[config.mk]
export PLATFORM = ihp-sg13g2
export DESIGN_NAME = load_data_stage
export DESIGN_NICKNAME = d
export VERILOG_FILES = /design/src/rtl/sys_defs.sv /design/src/rtl/load_align_ext.sv /design/src/rtl/load_data_stage.sv
export SDC_FILE = /design/constraint.sdc
export NUM_CORES = 1
export LEC_CHECK = 0
export ABC_CLOCK_PERIOD_IN_PS = 1200
export BUFFER_PORTS_ARGS = -buffer_cell sg13g2_buf_2
export CAP_MARGIN = 20
export CELL_PAD_IN_SITES_DETAIL_PLACEMENT = 0
export CELL_PAD_IN_SITES_GLOBAL_PLACEMENT = 1
export CORE_UTILIZATION = 41
export CTS_CLUSTER_SIZE = 4
export DETAILED_ROUTE_END_ITERATION = 8
export GPL_ROUTABILITY_DRIVEN = 0
export PLACE_DENSITY_LB_ADDON = 0.05
export SKIP_CTS_REPAIR_TIMING = 1
export SYNTH_ARGS = -nofsm -noshare
export SYNTH_HDL_FRONTEND = slang
export SYNTH_HIERARCHICAL = 1
export SYNTH_SLANG_ARGS = --single-unit
[constraint.sdc]
create_clock -name clock -period 1.2 [get_ports clock]
set_input_delay 0.12 -clock clock [delete_from_list [all_inputs] [get_ports clock]]
set_output_delay 0.12 -clock clock [all_outputs]
set_load 0.02 [all_outputs]
[src/rtl/sys_defs.sv]
// Shared load-pipe types: packet layout, masks, access sizes and load-data FSM states.
// Latency: none (types only). Backpressure: n/a.
package sys_defs;

  localparam int DATA_W    = 32;
  localparam int BM_W      = 8;
  localparam int PRF_IDX_W = 6;
  localparam int SQ_IDX_W  = 3;

  typedef logic [BM_W-1:0] B_MASK;
  typedef logic [3:0]      BYTE_MASK;

  typedef enum logic [1:0] {
    BYTE = 2'h0,
    HALF = 2'h1,
    WORD = 2'h2
  } MEM_SIZE;

  typedef enum logic [2:0] {
    LD_IDLE,
    LD_QUERY,
    LD_REQ,
    LD_WAIT,
    LD_DRAIN,
    LD_DONE
  } LD_STATE;

  // load_func[2] selects zero-extension, load_func[1:0] is a MEM_SIZE
  typedef struct packed {
    logic                 valid;
    logic [PRF_IDX_W-1:0] dest_reg_idx;
    B_MASK                bm;
    logic [DATA_W-1:0]    load_addr;
    BYTE_MASK             byte_mask;
    logic [SQ_IDX_W-1:0]  sq_tail;
    logic [2:0]           load_func;
  } LOAD_DATA_PACKET;

  localparam LOAD_DATA_PACKET NOP_LOAD_DATA_PACKET = '0;

  // Per-byte select: lanes with sel set come from a, the rest from b
  function automatic logic [DATA_W-1:0] lane_merge(input BYTE_MASK          sel,
                                                   input logic [DATA_W-1:0] a,
                                                   input logic [DATA_W-1:0] b);
    logic [DATA_W-1:0] r;
    for (int i = 0; i < 4; i++) begin
      r[8*i +: 8] = sel[i] ? a[8*i +: 8] : b[8*i +: 8];
    end
    return r;
  endfunction

endpackage

[src/rtl/load_align_ext.sv]
// Right-aligns the addressed byte/half/word of a load and sign- or zero-extends it.
// Latency: combinational. Backpressure: none.
module load_align_ext import sys_defs::*; (
  input  logic [DATA_W-1:0] word,
  input  logic [1:0]        byte_off,
  input  logic [2:0]        load_func,
  output logic [DATA_W-1:0] result
);

  logic [DATA_W-1:0] shifted;
  logic              zext;

  assign shifted = word >> {byte_off, 3'b000};
  assign zext    = load_func[2];

  always_comb begin
    result = shifted;
    case (MEM_SIZE'(load_func[1:0]))
      BYTE:    result = {{(DATA_W-8){~zext & shifted[7]}}, shifted[7:0]};
      HALF:    result = {{(DATA_W-16){~zext & shifted[15]}}, shifted[15:0]};
      default: result = shifted;
    endcase
  end

endmodule

[src/rtl/load_data_stage.sv]
// Load-data stage: resolves one load by store-queue forwarding and/or a D-cache read, then aligns it for the CDB.
// Latency: capture->cmpl_valid 1 cycle on full forward, 3 cycles with immediate cache accept and response.
// Backpressure: load_data_free low while a load is held; the result is held until cmpl_accept.
module load_data_stage import sys_defs::*; (
  input  logic                 clock,
  input  logic                 reset,
  input  LOAD_DATA_PACKET      load_data_packet,
  output logic                 load_data_free,
  output logic [DATA_W-1:0]    sq_query_addr,
  output logic [3:0]           sq_query_mask,
  output logic [SQ_IDX_W-1:0]  sq_query_tail,
  input  logic [3:0]           sq_fwd_mask,
  input  logic [DATA_W-1:0]    sq_fwd_data,
  input  logic                 sq_stall,
  output logic                 dc_req_valid,
  output logic [DATA_W-1:0]    dc_req_addr,
  input  logic                 dc_req_accept,
  input  logic                 dc_resp_valid,
  input  logic [DATA_W-1:0]    dc_resp_data,
  output logic                 cmpl_valid,
  output logic [PRF_IDX_W-1:0] cmpl_dest_reg_idx,
  output logic [DATA_W-1:0]    cmpl_data,
  output logic [BM_W-1:0]      cmpl_bm,
  input  logic                 cmpl_accept,
  input  logic [BM_W-1:0]      b_mm_resolve,
  input  logic                 b_mm_mispred
);

  LD_STATE           state, next_state;
  LOAD_DATA_PACKET   pkt;
  BYTE_MASK          fwd_mask;
  logic [DATA_W-1:0] fwd_data;
  logic [DATA_W-1:0] word;

  logic squash;
  logic in_squash;
  logic capture;
  logic fwd_full;
  logic [DATA_W-1:0] word_addr;

  assign squash    = pkt.valid & b_mm_mispred & (|(b_mm_resolve & pkt.bm));
  assign in_squash = load_data_packet.valid & b_mm_mispred
                   & (|(b_mm_resolve & load_data_packet.bm));
  assign capture   = load_data_free & load_data_packet.valid & ~in_squash;
  assign fwd_full  = ((sq_fwd_mask & pkt.byte_mask) == pkt.byte_mask);
  assign word_addr = {pkt.load_addr[DATA_W-1:2], 2'b00};

  always_ff @(posedge clock) begin
    if (!reset) state <= LD_IDLE;
    else        state <= next_state;
  end

  always_comb begin
    next_state = state;
    case (state)
      LD_IDLE: begin
        if (capture) next_state = LD_QUERY;
      end
      LD_QUERY: begin
        if (squash)         next_state = LD_IDLE;
        else if (!sq_stall) next_state = fwd_full ? LD_DONE : LD_REQ;
      end
      LD_REQ: begin
        // An accept on the squash cycle still leaves a response in flight
        if (squash)             next_state = dc_req_accept ? LD_DRAIN : LD_IDLE;
        else if (dc_req_accept) next_state = LD_WAIT;
      end
      LD_WAIT: begin
        if (squash)             next_state = dc_resp_valid ? LD_IDLE : LD_DRAIN;
        else if (dc_resp_valid) next_state = LD_DONE;
      end
      LD_DRAIN: begin
        if (dc_resp_valid) next_state = LD_IDLE;
      end
      LD_DONE: begin
        if (capture)                    next_state = LD_QUERY;
        else if (cmpl_accept || squash) next_state = LD_IDLE;
      end
      default: next_state = LD_IDLE;
    endcase
  end

  always_ff @(posedge clock) begin
    if (!reset) begin
      pkt      <= NOP_LOAD_DATA_PACKET;
      fwd_mask <= '0;
      fwd_data <= '0;
      word     <= '0;
    end else begin
      if (capture) begin
        pkt    <= load_data_packet;
        pkt.bm <= load_data_packet.bm & ~b_mm_resolve;
      end else begin
        if (!b_mm_mispred) pkt.bm <= pkt.bm & ~b_mm_resolve;
        if (next_state == LD_IDLE || next_state == LD_DRAIN) pkt.valid <= 1'b0;
      end

      if (state == LD_QUERY && !sq_stall && !squash) begin
        fwd_mask <= sq_fwd_mask;
        fwd_data <= sq_fwd_data;
        if (fwd_full) word <= lane_merge(sq_fwd_mask, sq_fwd_data, '0);
      end

      if (state == LD_WAIT && dc_resp_valid && !squash) begin
        word <= lane_merge(fwd_mask, fwd_data, dc_resp_data);
      end
    end
  end

  always_comb begin
    load_data_free    = (state == LD_IDLE) | ((state == LD_DONE) & cmpl_accept);
    sq_query_addr     = word_addr;
    sq_query_mask     = pkt.byte_mask;
    sq_query_tail     = pkt.sq_tail;
    dc_req_valid      = (state == LD_REQ) & ~squash;
    dc_req_addr       = word_addr;
    cmpl_valid        = (state == LD_DONE) & ~squash;
    cmpl_dest_reg_idx = pkt.dest_reg_idx;
    cmpl_bm           = b_mm_mispred ? pkt.bm : (pkt.bm & ~b_mm_resolve);
  end

  load_align_ext u_align (
    .word      (word),
    .byte_off  (pkt.load_addr[1:0]),
    .load_func (pkt.load_func),
    .result    (cmpl_data)
  );

endmodule

-- After elaboration in Yosys (flattened, before gate mapping)
Index checks and enable logic that the tools add are counted.
Widths: inputs -> output; s select.
- bits of input ports: 140
- register bits after elaboration: 128
- memory bits (read-only): 0
- bits in latches: 0
- word-level logic and storage cells: 88
- output and inout port bits: 120
- memories: 0
- bits in writable memories: 0
- shift-type cells: 1
- multiplexer cells: 30
- reductions and logical operators: 17
- eq/ne operators: 8
- multipliers: 0
- divide/modulo/power cells: 0
- bitwise operators: 21
- magnitude comparators: 0
- add/sub/neg operators: 0
- operator list (cell ; number):
    $mux 32 ; 3
    $mux 8 ; 10
    $pmux 32 s2 ; 1
    $mux 3 ; 13
    $and 8x8->8 ; 4
    $shr 32x5->32 ; 1
    $pmux 3 s6 ; 1
    $reduce_or 8->1 ; 2
    $and 1x1->1 ; 11
    $eq 3x3->1 const B ; 3
    $not 8->8 ; 1
    $eq 3x2->1 const B ; 2
    $logic_not 3->1 ; 2
    $reduce_bool 2->1 ; 3
    $and 4x4->4 ; 1
    $eq 4x4->1 ; 1
    $logic_and 1x1->1 ; 4
    $eq 3x1->1 const B ; 1
    $not 1->1 ; 3
    $eq 2x1->1 const B ; 1
    $logic_not 1->1 ; 2
    $logic_not 2->1 ; 1
    $logic_or 1x1->1 ; 2
    $mux 1 ; 2
    2 further kinds ; 2

-- Depth between registers and ports, before layout
Gate-level depths: netlist (run 1).
- word-level depth: 11
- mapped depth: 9
- mapped depth without buffers: 5

-- Modules after synthesis
The synthesis (run 1) kept the hierarchy.
- modules (own cells, without submodules) (module ; area each (um^2) ; instances ; seq. area each (um^2) ; cells an instance):
    load_data_stage ; 13257.4 ; 1 ; 6270.6 ; 852
    load_align_ext ; 1280.9 ; 1 ; 0.0 ; 129

-- Worst setup path before layout (run 1)
No wires, ideal clock.
- path kind: flip-flop to output port
- start point: register pkt[10] (netlist bit)
- end point: output port cmpl_data[17]
- cell stages (with the launch flop): 7
- arrival: 1019 ps
- buffers on the path: 2
- required time: 1080 ps
- path slack: 61 ps
- path through: dfrbpq_1 -> mux2_1 -> mux2_1 -> a221oi_1 -> buf_4 -> buf_16 -> o21ai_1
- cells in the longest elaborated chain, start to end: 3
- elaborated cells on any way between the ends: 4
- classes of those cells: shift (1); mux (1); bitwise (2)
- ends and longest elaborated chain (element ; line ; RTL):
    start: declaration ; load_data_stage.sv:30 ; LOAD_DATA_PACKET pkt;
    start signal: assignment ; load_data_stage.sv:91 ; pkt <= load_data_packet;
    $shr 32x5->32 (*) ; load_align_ext.sv:13 ; assign shifted = word >> {byte_off, 3'b000};
    $and 1x1->1 (on tied branches) ; load_align_ext.sv:20, load_align_ext.sv:19 ;
    $pmux 32 s2 (*) ; load_align_ext.sv:18 ; case (MEM_SIZE'(load_func[1:0]))
    end: declaration ; load_data_stage.sv:22 ; output logic [DATA_W-1:0] cmpl_data,
Mark *: on every way between the ends. The rest lies on a longest branch, timed or not.

-- Worst setup path in the final report (run 1)
- start point: register pkt[10] (netlist bit)
- end point: output port cmpl_data[16]
The elaborated chain is that of the path after synthesis.

==> results.ini, run 1 <==
[timing]
skew_ns = 0.00519
tightest_slew_ns = 0.298
fin_crit_sh_pct = 133
setup_violations = 101
min_period_ns = 1.59
fmax_mhz = 627
rsz0062_at_grt = yes
drv_fanout = 1
finalWorstSetupSlack_ns = -0.395
relSlewSlack_pct = 88.1
final_max_slew_viol_count = 0
hold_viol = 0

[global_route]
busiest_layer = Metal2
metal4_usage_pct = 0
gr-usage-metal3_pct = 17.3
grt.total_usage_pct = 10.1
grt_pass1_wl_mm = 59.0
grt.metal2_usage_pct = 23.8
grt_start_max_net_pins = 17
grt_pass1_vias = 8694
antenna_found_initial = 0
grt.overflow.total = 0

[layout]
multiInputGateArea_um2 = 6950
regArea_um2 = 6280
n_fill_cell = 1750
area_growth_pct = 59.7
final_nets = 1699
fin_util_pct = 66.8
antennaDiodeCount = 0
layout-drive-gt1-share_pct = 35.1
stdcell_count = 1557

[power]
cellPowerDensity_nw_per_um2 = 596
finalPower_uw = 13800
p_leak_uw = 0.941
peakVddDrop_uv = 10300

[setup_path]
path_class = register to output pin
critPathLaunchType = register
cp_max_fo = 8
critPathCaptureType = output pin
arrival_ns = 1.47
crit_required_ns = 1.08

[routing]
drt_iter0_markers = 414
routed_via_density = 5.53
route.detailed.drc = 0
finalWirelength_mm = 41.0
via_count = 8609
avgRoutedWirePerCell_um = 26.4
drt-pass1-iter-count = 4
ant_nets = 0

[synth]
ys.flop_type = dfrbpq_1
yosys_warnings = 4
avgSynthCellArea_um2 = 14.8
synth.top_cell.area_share_pct = 43.1
ys_seq_area_share_pct = 43.1
yosys-top-cells-area = dfrbpq_1 (43%), a21oi_1 (10%), o21ai_1 (6.7%)
netlist_area_um2 = 14500
yosysMostFrequentCell = a21oi_1
ys_ff_latch = 128
synthCells = 981
synth_top_cell_by_area = dfrbpq_1
synthTopCellsByCount = a21oi_1 (161), dfrbpq_1 (128), buf_1 (111), o21ai_1 (108), nand3_1 (81)
synth.distinct_cells = 33

[floorplan]
io_pins = 260
core_um2 = 34800
rows = 49
die_h_um = 223
taps = 0
initial_utilization_pct = 41.8
die_w_um = 223
dieArea_um2 = 49900

[worst_hold_path]
hold_path_class = input port to register

[clock_network]
cts-root-buf = buf_8
cts_tree = built
cts_max_level = 5
clock_path_buffers = 3
path_clk_slew_ns = 0.02
clkLatencyLatePin_ns = 0.37
cts_sinks = 128
cts_buffers = 49

[placement]
hpwl_mm = 31.6
dp_slack_ns = -0.150
dp.cells = 1394
port-buffer-count = 255

[outcome]
violations = max-fanout violations, negative setup slack
status = complete, but fails checks

[flow_run]
drv_cap = 0

[routing by layer]
| metal | up-vias | wire length, µm |
|---|---|---|
| Metal5 | - | 8 |
| Metal4 | 4 | 914 |
| Metal3 | 157 | 18600 |
| Metal2 | 3946 | 21500 |
| Metal1 | 4502 | - |
[flip-flops by register name (all words and copies together), names as in the netlist]
signal             flops
pkt                   14
sq_query_mask          4
fwd_data              32
cmpl_dest_reg_idx      6
dc_req_addr           30
word                  32
state                  3
sq_query_tail          3
fwd_mask               4
[metrics by stage]
step / hold slack [ns] / cell area (µm²) / setup TNS, ns
after CTS: -0.0993 / 19800 / -16.96
after floorplan: 0.226 / 15500 / 0
after global routing: 0.00397 / 23200 / -24.04
after detailed placement: 0.294 / 18300 / -5.90
after global placement: 0.290 / 18300 / -3.39
final: 0.0295 / 23200 / -13.85
[placed cells by master (no fill, tap or decap), drive strengths merged]
cell type	count
nor4	2
nand2	58
nor2	17
and3	1
inv	13
o21ai	108
and2	30
tielo	4
buf	528
a22oi	11
or2	4
or3	1
tiehi	128
mux2	27
nand3b	3
a21o	1
dfrbpq	128
a21oi	165
a221oi	17
nand2b	51
dlygate4sd3	90
nand3	81
nor2b	41
and4	18
nand4	27
nor3	3
[final timing paths]
check                       from             to  slack [ns]  cells after the start
hold / removal    sq_fwd_mask[0]    fwd_mask[0]        0.03                      4
setup reg to reg         pkt[48]       word[22]       -0.10                      9
hold reg to reg     fwd_data[14]   fwd_data[14]        0.30                      2
setup / recovery         pkt[10]  cmpl_data[16]       -0.39                      6
[critical path, cell delays in order, from the launching register on]
cell and delay [ns]:
dfrbpq_2 0.21, mux2_1 0.17, mux2_1 0.13, a221oi_1 0.22, buf_2 0.19, o21ai_1 0.08
buf_2 0.12
[layout make-up]
cell class / instances / share of cell area (%)
Inverter: 13 / 0.313
Tie cell: 132 / 4.13
Clock buffer: 49 / 6.48
Sequential cell: 128 / 27.0
Timing Repair Buffer: 569 / 32.1
Multi-Input combinational cell: 666 / 30.0
[where the power goes]
group | total [µW] | switching, µW | internal [µW]
Sequential | 6130 | 97.9 | 6030
Clock | 5590 | 1650 | 3940
Combinational | 2120 | 988 | 1140
[cell families after synthesis]
group           share of synthesized area (%)
compound gates                           19.8
buf+inv                                  11.9
flops                                    43.1
mux                                      3.37
other cells                            0.0998
simple gates                             21.7
(Power assumes the default switching activity.)
==> inputs of run 2 (changes only) <==
Settings changed: SYNTH_HIERARCHICAL 1 to not set.
==> run 2 against run 1 <==
  * The flow still finishes with violations (max-fanout violations, negative setup slack)
  * Cell area is 1.8% lower
  * Sequential power barely moved
  * Non-clock buffer count grew 28
  * Sequential share of layout area up 0.51 points
  * Setup slack improved by 0.046 ns
  * Count of clock-buffer cells in the layout unchanged
  * Synthesized area grew 0.52%
  * Die area up 0.44%
  * Via count increased by 1.9%
  * Maximum frequency grew 2.9%
  * Critical path type unchanged
  * Largest cell class unchanged
  * Largest power group unchanged
==> results.ini, run 2 <==
[power]
peakVddDrop_uv = 11400  ; was 10300 µV
p_leak_uw = 0.953  ; was 0.941 µW
cellPowerDensity_nw_per_um2 = 601  ; was 596 nW/µm²

[floorplan]
dieArea_um2 = 50100  ; was 49900 µm²
core_um2 = 34900  ; was 34800 µm²
rows = 49  ; unchanged
io_pins = 260  ; unchanged
die_w_um = 224  ; was 223 µm
die_h_um = 224  ; was 223 µm
initial_utilization_pct = 41.9  ; was 41.8%
taps = 0  ; unchanged

[timing]
fmax_mhz = 646  ; was 627 MHz
drv_fanout = 1  ; unchanged
hold_viol = 0  ; unchanged
tns_ns = -12.01  ; was -13.85 ns
final_max_slew_viol_count = 0  ; unchanged
relSlewSlack_pct = 92.0  ; was 88.1%
rsz0062_at_grt = yes  ; unchanged
fin_crit_sh_pct = 129  ; was 133%
setup_violations = 128  ; was 101
tightest_slew_ns = 0.202  ; was 0.298 ns
min_period_ns = 1.55  ; was 1.59 ns
finalWorstSetupSlack_ns = -0.349  ; was -0.395 ns
skew_ns = 0.00709  ; was 0.00519 ns

[synth]
synthTopCellsByCount = a21oi_1 (138), buf_1 (128), dfrbpq_1 (128), nand3_1 (85), o21ai_1 (79)  ; was a21oi_1 (161), dfrbpq_1 (128), buf_1 (111), o21ai_1 (108), nand3_1 (81)
synthCells = 962  ; was 981
synth.top_cell.area_share_pct = 42.9  ; was 43.1%
ys_ff_latch = 128  ; unchanged
netlist_area_um2 = 14600  ; was 14500 µm²
ys.flop_type = dfrbpq_1  ; unchanged
synth_top_cell_by_area = dfrbpq_1  ; unchanged
yosysMostFrequentCell = a21oi_1  ; unchanged
yosys_warnings = 1  ; was 4
synth.distinct_cells = 34  ; was 33
avgSynthCellArea_um2 = 15.2  ; was 14.8 µm²
ys_seq_area_share_pct = 42.9  ; was 43.1%
yosys-top-cells-area = dfrbpq_1 (43%), a21oi_1 (8.6%), a221oi_1 (6.4%)  ; was dfrbpq_1 (43%), a21oi_1 (10%), o21ai_1 (6.7%)

[clock_network]
path_clk_slew_ns = 0.02  ; about the same
cts-root-buf = buf_8  ; unchanged
cts_tree = built  ; unchanged
cts_max_level = 5  ; unchanged
cts_buffers = 49  ; unchanged
clkLatencyLatePin_ns = 0.37  ; about the same
clock_path_buffers = 3  ; unchanged
cts_sinks = 128  ; unchanged

[setup_path]
crit_path_start = pkt[10]  ; unchanged
critPathLaunchType = register  ; unchanged
critPathCaptureType = output pin  ; unchanged
arrival_ns = 1.43  ; was 1.47 ns
crit_required_ns = 1.08  ; about the same
cp-endpoint = cmpl_data[25]  ; was cmpl_data[16]
r2r_start = pkt[44]  ; was pkt[48]
path_class = register to output pin  ; unchanged
cp_max_fo = 7  ; was 8
rr_worst_depth = 9  ; unchanged
ff2ff_setup_slack_ns = -0.11  ; was -0.10 ns
r2r_end = word[14]  ; was word[22]

[placement]
hpwl_mm = 32.5  ; was 31.6 mm
place_area_um2 = 18400  ; was 18300 µm²
dp_slack_ns = -0.145  ; was -0.150 ns
port-buffer-count = 255  ; unchanged

[global_route]
grt_pass1_vias = 8848  ; was 8694
grt_start_max_net_pins = 17  ; unchanged
grt.total_usage_pct = 10.4  ; was 10.1%
grt_pass1_wl_mm = 60.5  ; was 59.0 mm
grt.overflow.total = 0  ; unchanged
antenna_found_initial = 0  ; unchanged

[routing]
top_layer = Metal5  ; unchanged
ant_nets = 0  ; unchanged
finalWirelength_mm = 41.4  ; was 41.0 mm
avgRoutedWirePerCell_um = 26.6  ; was 26.4 µm
via_count = 8771  ; was 8609
drt-pass1-iter-count = 5  ; was 4
route.detailed.drc = 0  ; unchanged
wl_metal3_mm = 18.6  ; about the same
drt_iter0_markers = 530  ; was 414
routed_via_density = 5.64  ; was 5.53
wl_metal2_mm = 21.8  ; was 21.5 mm
wl_metal4_mm = 1.05  ; was 914 µm

[outcome]
violations = max-fanout violations, negative setup slack  ; unchanged
status = complete, but fails checks  ; unchanged

[layout]
antennaDiodeCount = 0  ; unchanged
area_growth_pct = 55.9  ; was 59.7%
final_cell_area_um2 = 22800  ; was 23200 µm²
most-common-layout-cells = buf_2 (274), buf_1 (134), a21oi_1 (132), tiehi (128), dfrbpq_1 (123)  ; was buf_2 (267), tiehi (128), dfrbpq_1 (124), a21oi_1 (115), o21ai_1 (108)
final_common_cell = buf_2  ; unchanged
layout-drive-gt1-share_pct = 29.6  ; was 35.1%
final_nets = 1697  ; was 1699

[flow_run]
drv_cap = 0  ; unchanged

[worst_hold_path]
hold_path_class = input port to register  ; unchanged
hold_start = dc_resp_data[12]  ; was sq_fwd_mask[0]

==> run 2: routing by layer <==
metal / global-route usage [%] / up-vias
Metal1: - / 4575
Metal3: 17.2 / 164
Metal5: 0 / -
Metal2: 24.7 / 4030
Metal4: 0.364 / 2
==> run 2: power by group <==
group / total [µW] / internal [µW] / switching [µW]
Sequential: 6130 / 6040 / 97.4
Combinational: 2000 / 1040 / 965
Clock: 5550 / 3940 / 1610
Total: 13700 / 11000 / 2670
==> run 2: worst min-delay path by stage <==
stage,end,slack (ns),cells after the start
after detailed placement,fwd_data[4],0.29,2
after global placement,fwd_data[0],0.28,2
after CTS,dc_req_addr[18],-0.1,3
final,word[12],0.04,4
after global routing,word[10],0.009,4
after floorplan,word[30],0.21,2
==> run 2: logic make-up (layout without fill, tap and decap cells) <==
logic type             Yosys count  after routing  share of synthesized area [%]
multiplexers                    18             18                           2.37
AND/OR/NAND/NOR                301            301                           18.9
AO/OA/AOI/OAI                  318            318                           22.8
other                            2            132                         0.0993
flip-flops                     128            128                           42.9
buffers and inverters          195            658                           12.9
==> run 2: cell type report <==
cell class                 instances  area, µm²
fill                            1773      12100
timing repair buffer             597       7420
multi-input combinational        637       6560
sequential                       128       6280
clock buffer                      49       1500
tie                              132        958
inverter                          12       67.1
==> run 2: metrics by stage <==
| step | total power, µW | hold WS [ns] | util, % | instances |
|---|---|---|---|---|
| finish | 13700 | 0.0390 | 65.4 | 1555 |
| global route | 14100 | 0.00882 | 65.4 | 1555 |
| CTS | 13300 | -0.0991 | 57.1 | 1437 |
| detailed placement | 7740 | 0.288 | 52.8 | 1388 |
| global placement | 7740 | 0.283 | 52.8 | 1388 |
| floorplan | 7090 | 0.207 | - | 1092 |
==> run 2: worst max-delay path, stage by stage, from the launching register on <==
cell	delay [ns]
dfrbpq_2	0.20
mux4_1	0.22
nor2_1	0.04
a21o_1	0.12
nor3_2	0.13
buf_2	0.14
a21o_1	0.11
buf_8	0.09
==> inputs of run 3 (changes only) <==
Settings changed: CORE_UTILIZATION 41 to 42, CTS_BUF_LIST set to sg13g2_buf_8.
==> run 3 against run 2 <==
  * The run still ends with max-fanout violations, negative setup slack unresolved
  * Core utilization up 0.92 points
  * Count of clock-buffer cells in the layout unchanged
  * Total power down 8.2%
  * Cell area down 1.7%
  * Clock power down 20%
  * Highest routed layer is now Metal4
  * Hold slack worse by 0.031 ns
  * Sequential power about the same
  * Register-to-register slack worse by 0.09 ns
  * Wire length up 1.5%
  * Largest cell class unchanged
==> results.ini, run 3 (synthesized netlist as in run 2, its figures left out) <==
[outcome]
status = complete, but fails checks  ; unchanged
violations = max-fanout violations, negative setup slack  ; unchanged

[global_route]
grt.metal2_usage_pct = 24.5  ; was 24.7%
grt_start_max_net_pins = 17  ; unchanged
grt_pass1_vias = 8741  ; was 8848
busiest_layer = Metal2  ; unchanged
grt.overflow.total = 0  ; unchanged
antenna_found_initial = 0  ; unchanged
grt_pass1_wl_mm = 59.0  ; was 60.5 mm
gr-usage-metal3_pct = 18.1  ; was 17.2%
metal4_usage_pct = 0.0626  ; was 0.364%
grt.total_usage_pct = 10.5  ; was 10.4%

[worst_hold_path]
hold_path_class = input port to register  ; unchanged

[routing]
routed_via_density = 5.73  ; was 5.64
via_count = 8806  ; was 8771
drt-pass1-iter-count = 5  ; unchanged
avgRoutedWirePerCell_um = 27.4  ; was 26.6 µm
finalWirelength_mm = 42.0  ; was 41.4 mm
drt_iter0_markers = 548  ; was 530
ant_nets = 0  ; unchanged
route.detailed.drc = 0  ; unchanged

[setup_path]
critPathCaptureType = output pin  ; unchanged
r2r_end = state[2]  ; was word[14]
critPathLaunchType = register  ; unchanged
cp_cell_sequence = mux2_1 -> a22oi_1 -> a21o_1 -> nor3_2 -> buf_2 -> a21o_1 -> buf_2  ; was mux4_1 -> nor2_1 -> a21o_1 -> nor3_2 -> buf_2 -> a21o_1 -> buf_8
path_class = register to output pin  ; unchanged
arrival_ns = 1.42  ; was 1.43 ns
rr_worst_depth = 10  ; was 9
critical_path.max_stage_delay_ns = 0.21  ; was 0.22 ns
cp_max_fo = 6  ; was 7
ff2ff_setup_slack_ns = -0.20  ; was -0.11 ns
crit_required_ns = 1.08  ; about the same
cp-endpoint = cmpl_data[24]  ; was cmpl_data[25]
r2r_start = pkt[48]  ; was pkt[44]
worst_path_max_delay_cell = dfrbpq_2  ; was mux4_1
crit_path_start = pkt[11]  ; was pkt[10]

[floorplan]
core_um2 = 33800  ; was 34900 µm²
dieArea_um2 = 49100  ; was 50100 µm²
io_pins = 260  ; unchanged
die_h_um = 222  ; was 224 µm
die_w_um = 222  ; was 224 µm
initial_utilization_pct = 43.3  ; was 41.9%
rows = 48  ; was 49
taps = 0  ; unchanged

[timing]
rsz0062_at_grt = yes  ; unchanged
finalWorstSetupSlack_ns = -0.336  ; was -0.349 ns
skew_ns = 0.00595  ; was 0.00709 ns
drv_fanout = 1  ; unchanged
tightest_slew_ns = 0.225  ; was 0.202 ns
final_max_slew_viol_count = 0  ; unchanged
min_period_ns = 1.54  ; was 1.55 ns
relSlewSlack_pct = 91.0  ; was 92.0%
fmax_mhz = 651  ; was 646 MHz
hold_viol = 0  ; unchanged
setup_violations = 102  ; was 128
fin_crit_sh_pct = 128  ; was 129%

[clock_network]
path_clk_slew_ns = 0.02  ; about the same
clock_path_buffers = 3  ; unchanged
cts_buffers = 49  ; unchanged
cts_tree = built  ; unchanged
cts_sinks = 128  ; unchanged
cts_max_level = 5  ; unchanged
cts-root-buf = buf_8  ; unchanged
clkLatencyLatePin_ns = 0.31  ; was 0.37 ns

[layout]
fin_util_pct = 66.3  ; was 65.4%
most-common-layout-cells = buf_2 (282), tiehi (128), buf_1 (128), a21oi_1 (125), dfrbpq_1 (125)  ; was buf_2 (274), buf_1 (134), a21oi_1 (132), tiehi (128), dfrbpq_1 (123)
n_fill_cell = 1690  ; was 1773
stdcell_count = 1537  ; was 1555
final_nets = 1679  ; was 1697
final_common_cell = buf_2  ; unchanged
antennaDiodeCount = 0  ; unchanged
final_cell_area_um2 = 22400  ; was 22800 µm²
regArea_um2 = 6280  ; about the same
layout-drive-gt1-share_pct = 31.8  ; was 29.6%
multiInputGateArea_um2 = 6620  ; was 6560 µm²
area_growth_pct = 53.3  ; was 55.9%

[placement]
hpwl_mm = 32.7  ; was 32.5 mm
place_area_um2 = 18300  ; was 18400 µm²
port-buffer-count = 255  ; unchanged
dp_slack_ns = -0.210  ; was -0.145 ns
dp.cells = 1386  ; was 1388

[power]
peakVddDrop_uv = 20400  ; was 11400 µV
p_leak_uw = 0.905  ; was 0.953 µW
cellPowerDensity_nw_per_um2 = 561  ; was 601 nW/µm²
finalPower_uw = 12600  ; was 13700 µW

[flow_run]
drv_cap = 0  ; unchanged

-- run 3: changes by cell type in the layout (fill, tap and decap cells not counted), sizes merged --
cell,change
dlygate4sd3,-28
buf,+10
-- run 3: how the worst min path moves through the flow --
stage / slack (ns) / start / end / cells after the start
detailed placement: 0.29 / fwd_data[21] / fwd_data[21] / 2
floorplan: 0.21 / reset / word[30] / 2
finish: 0.008 / load_data_packet[11] / pkt[11] / 3
CTS: -0.03 / load_data_packet[24] / dc_req_addr[14] / 3
global placement: 0.29 / fwd_data[28] / fwd_data[28] / 2
global route: -0.0002 / load_data_packet[3] / sq_query_tail[0] / 3
-- run 3: where the power goes --
group	internal [µW]	switching, µW	total (µW)
clock	2980	1460	4440
sequential	6040	103	6140
combinational	1020	972	1990
-- run 3: worst max-delay path, delay by kind of cell (launching register included) --
kind | cells | cell delay [ns]
mux | 1 | 0.14
flops | 1 | 0.21
simple gates | 1 | 0.17
compound gates | 3 | 0.34
buf+inv | 2 | 0.26
-- run 3: final cells by class --
| class | instances | share of cell area, % |
|---|---|---|
| clock buffers | 49 | 5.16 |
| inverters | 12 | 0.300 |
| multi-input cells | 637 | 29.6 |
| flip-flops and latches | 128 | 28.0 |
| tie cells | 132 | 4.27 |
| repair buffers | 579 | 32.7 |
-- run 3: per-layer routing --
| metal | vias to the layer above | routed length, µm |
|---|---|---|
| Metal1 | 4552 | - |
| Metal2 | 4054 | 21500 |
| Metal3 | 200 | 19300 |
| Metal4 | 0 | 1230 |
| Metal5 | - | 0 |
-- run 3: stage by stage --
stage | setup TNS (ns) | hold slack, ns
5_1_grt | -24.60 | -0.000157
6_report | -14.48 | 0.00757
3_5_place_dp | -7.36 | 0.292
4_1_cts | -17.15 | -0.0283
3_3_place_gp | -5.45 | 0.288
2_1_floorplan | -0.0718 | 0.207
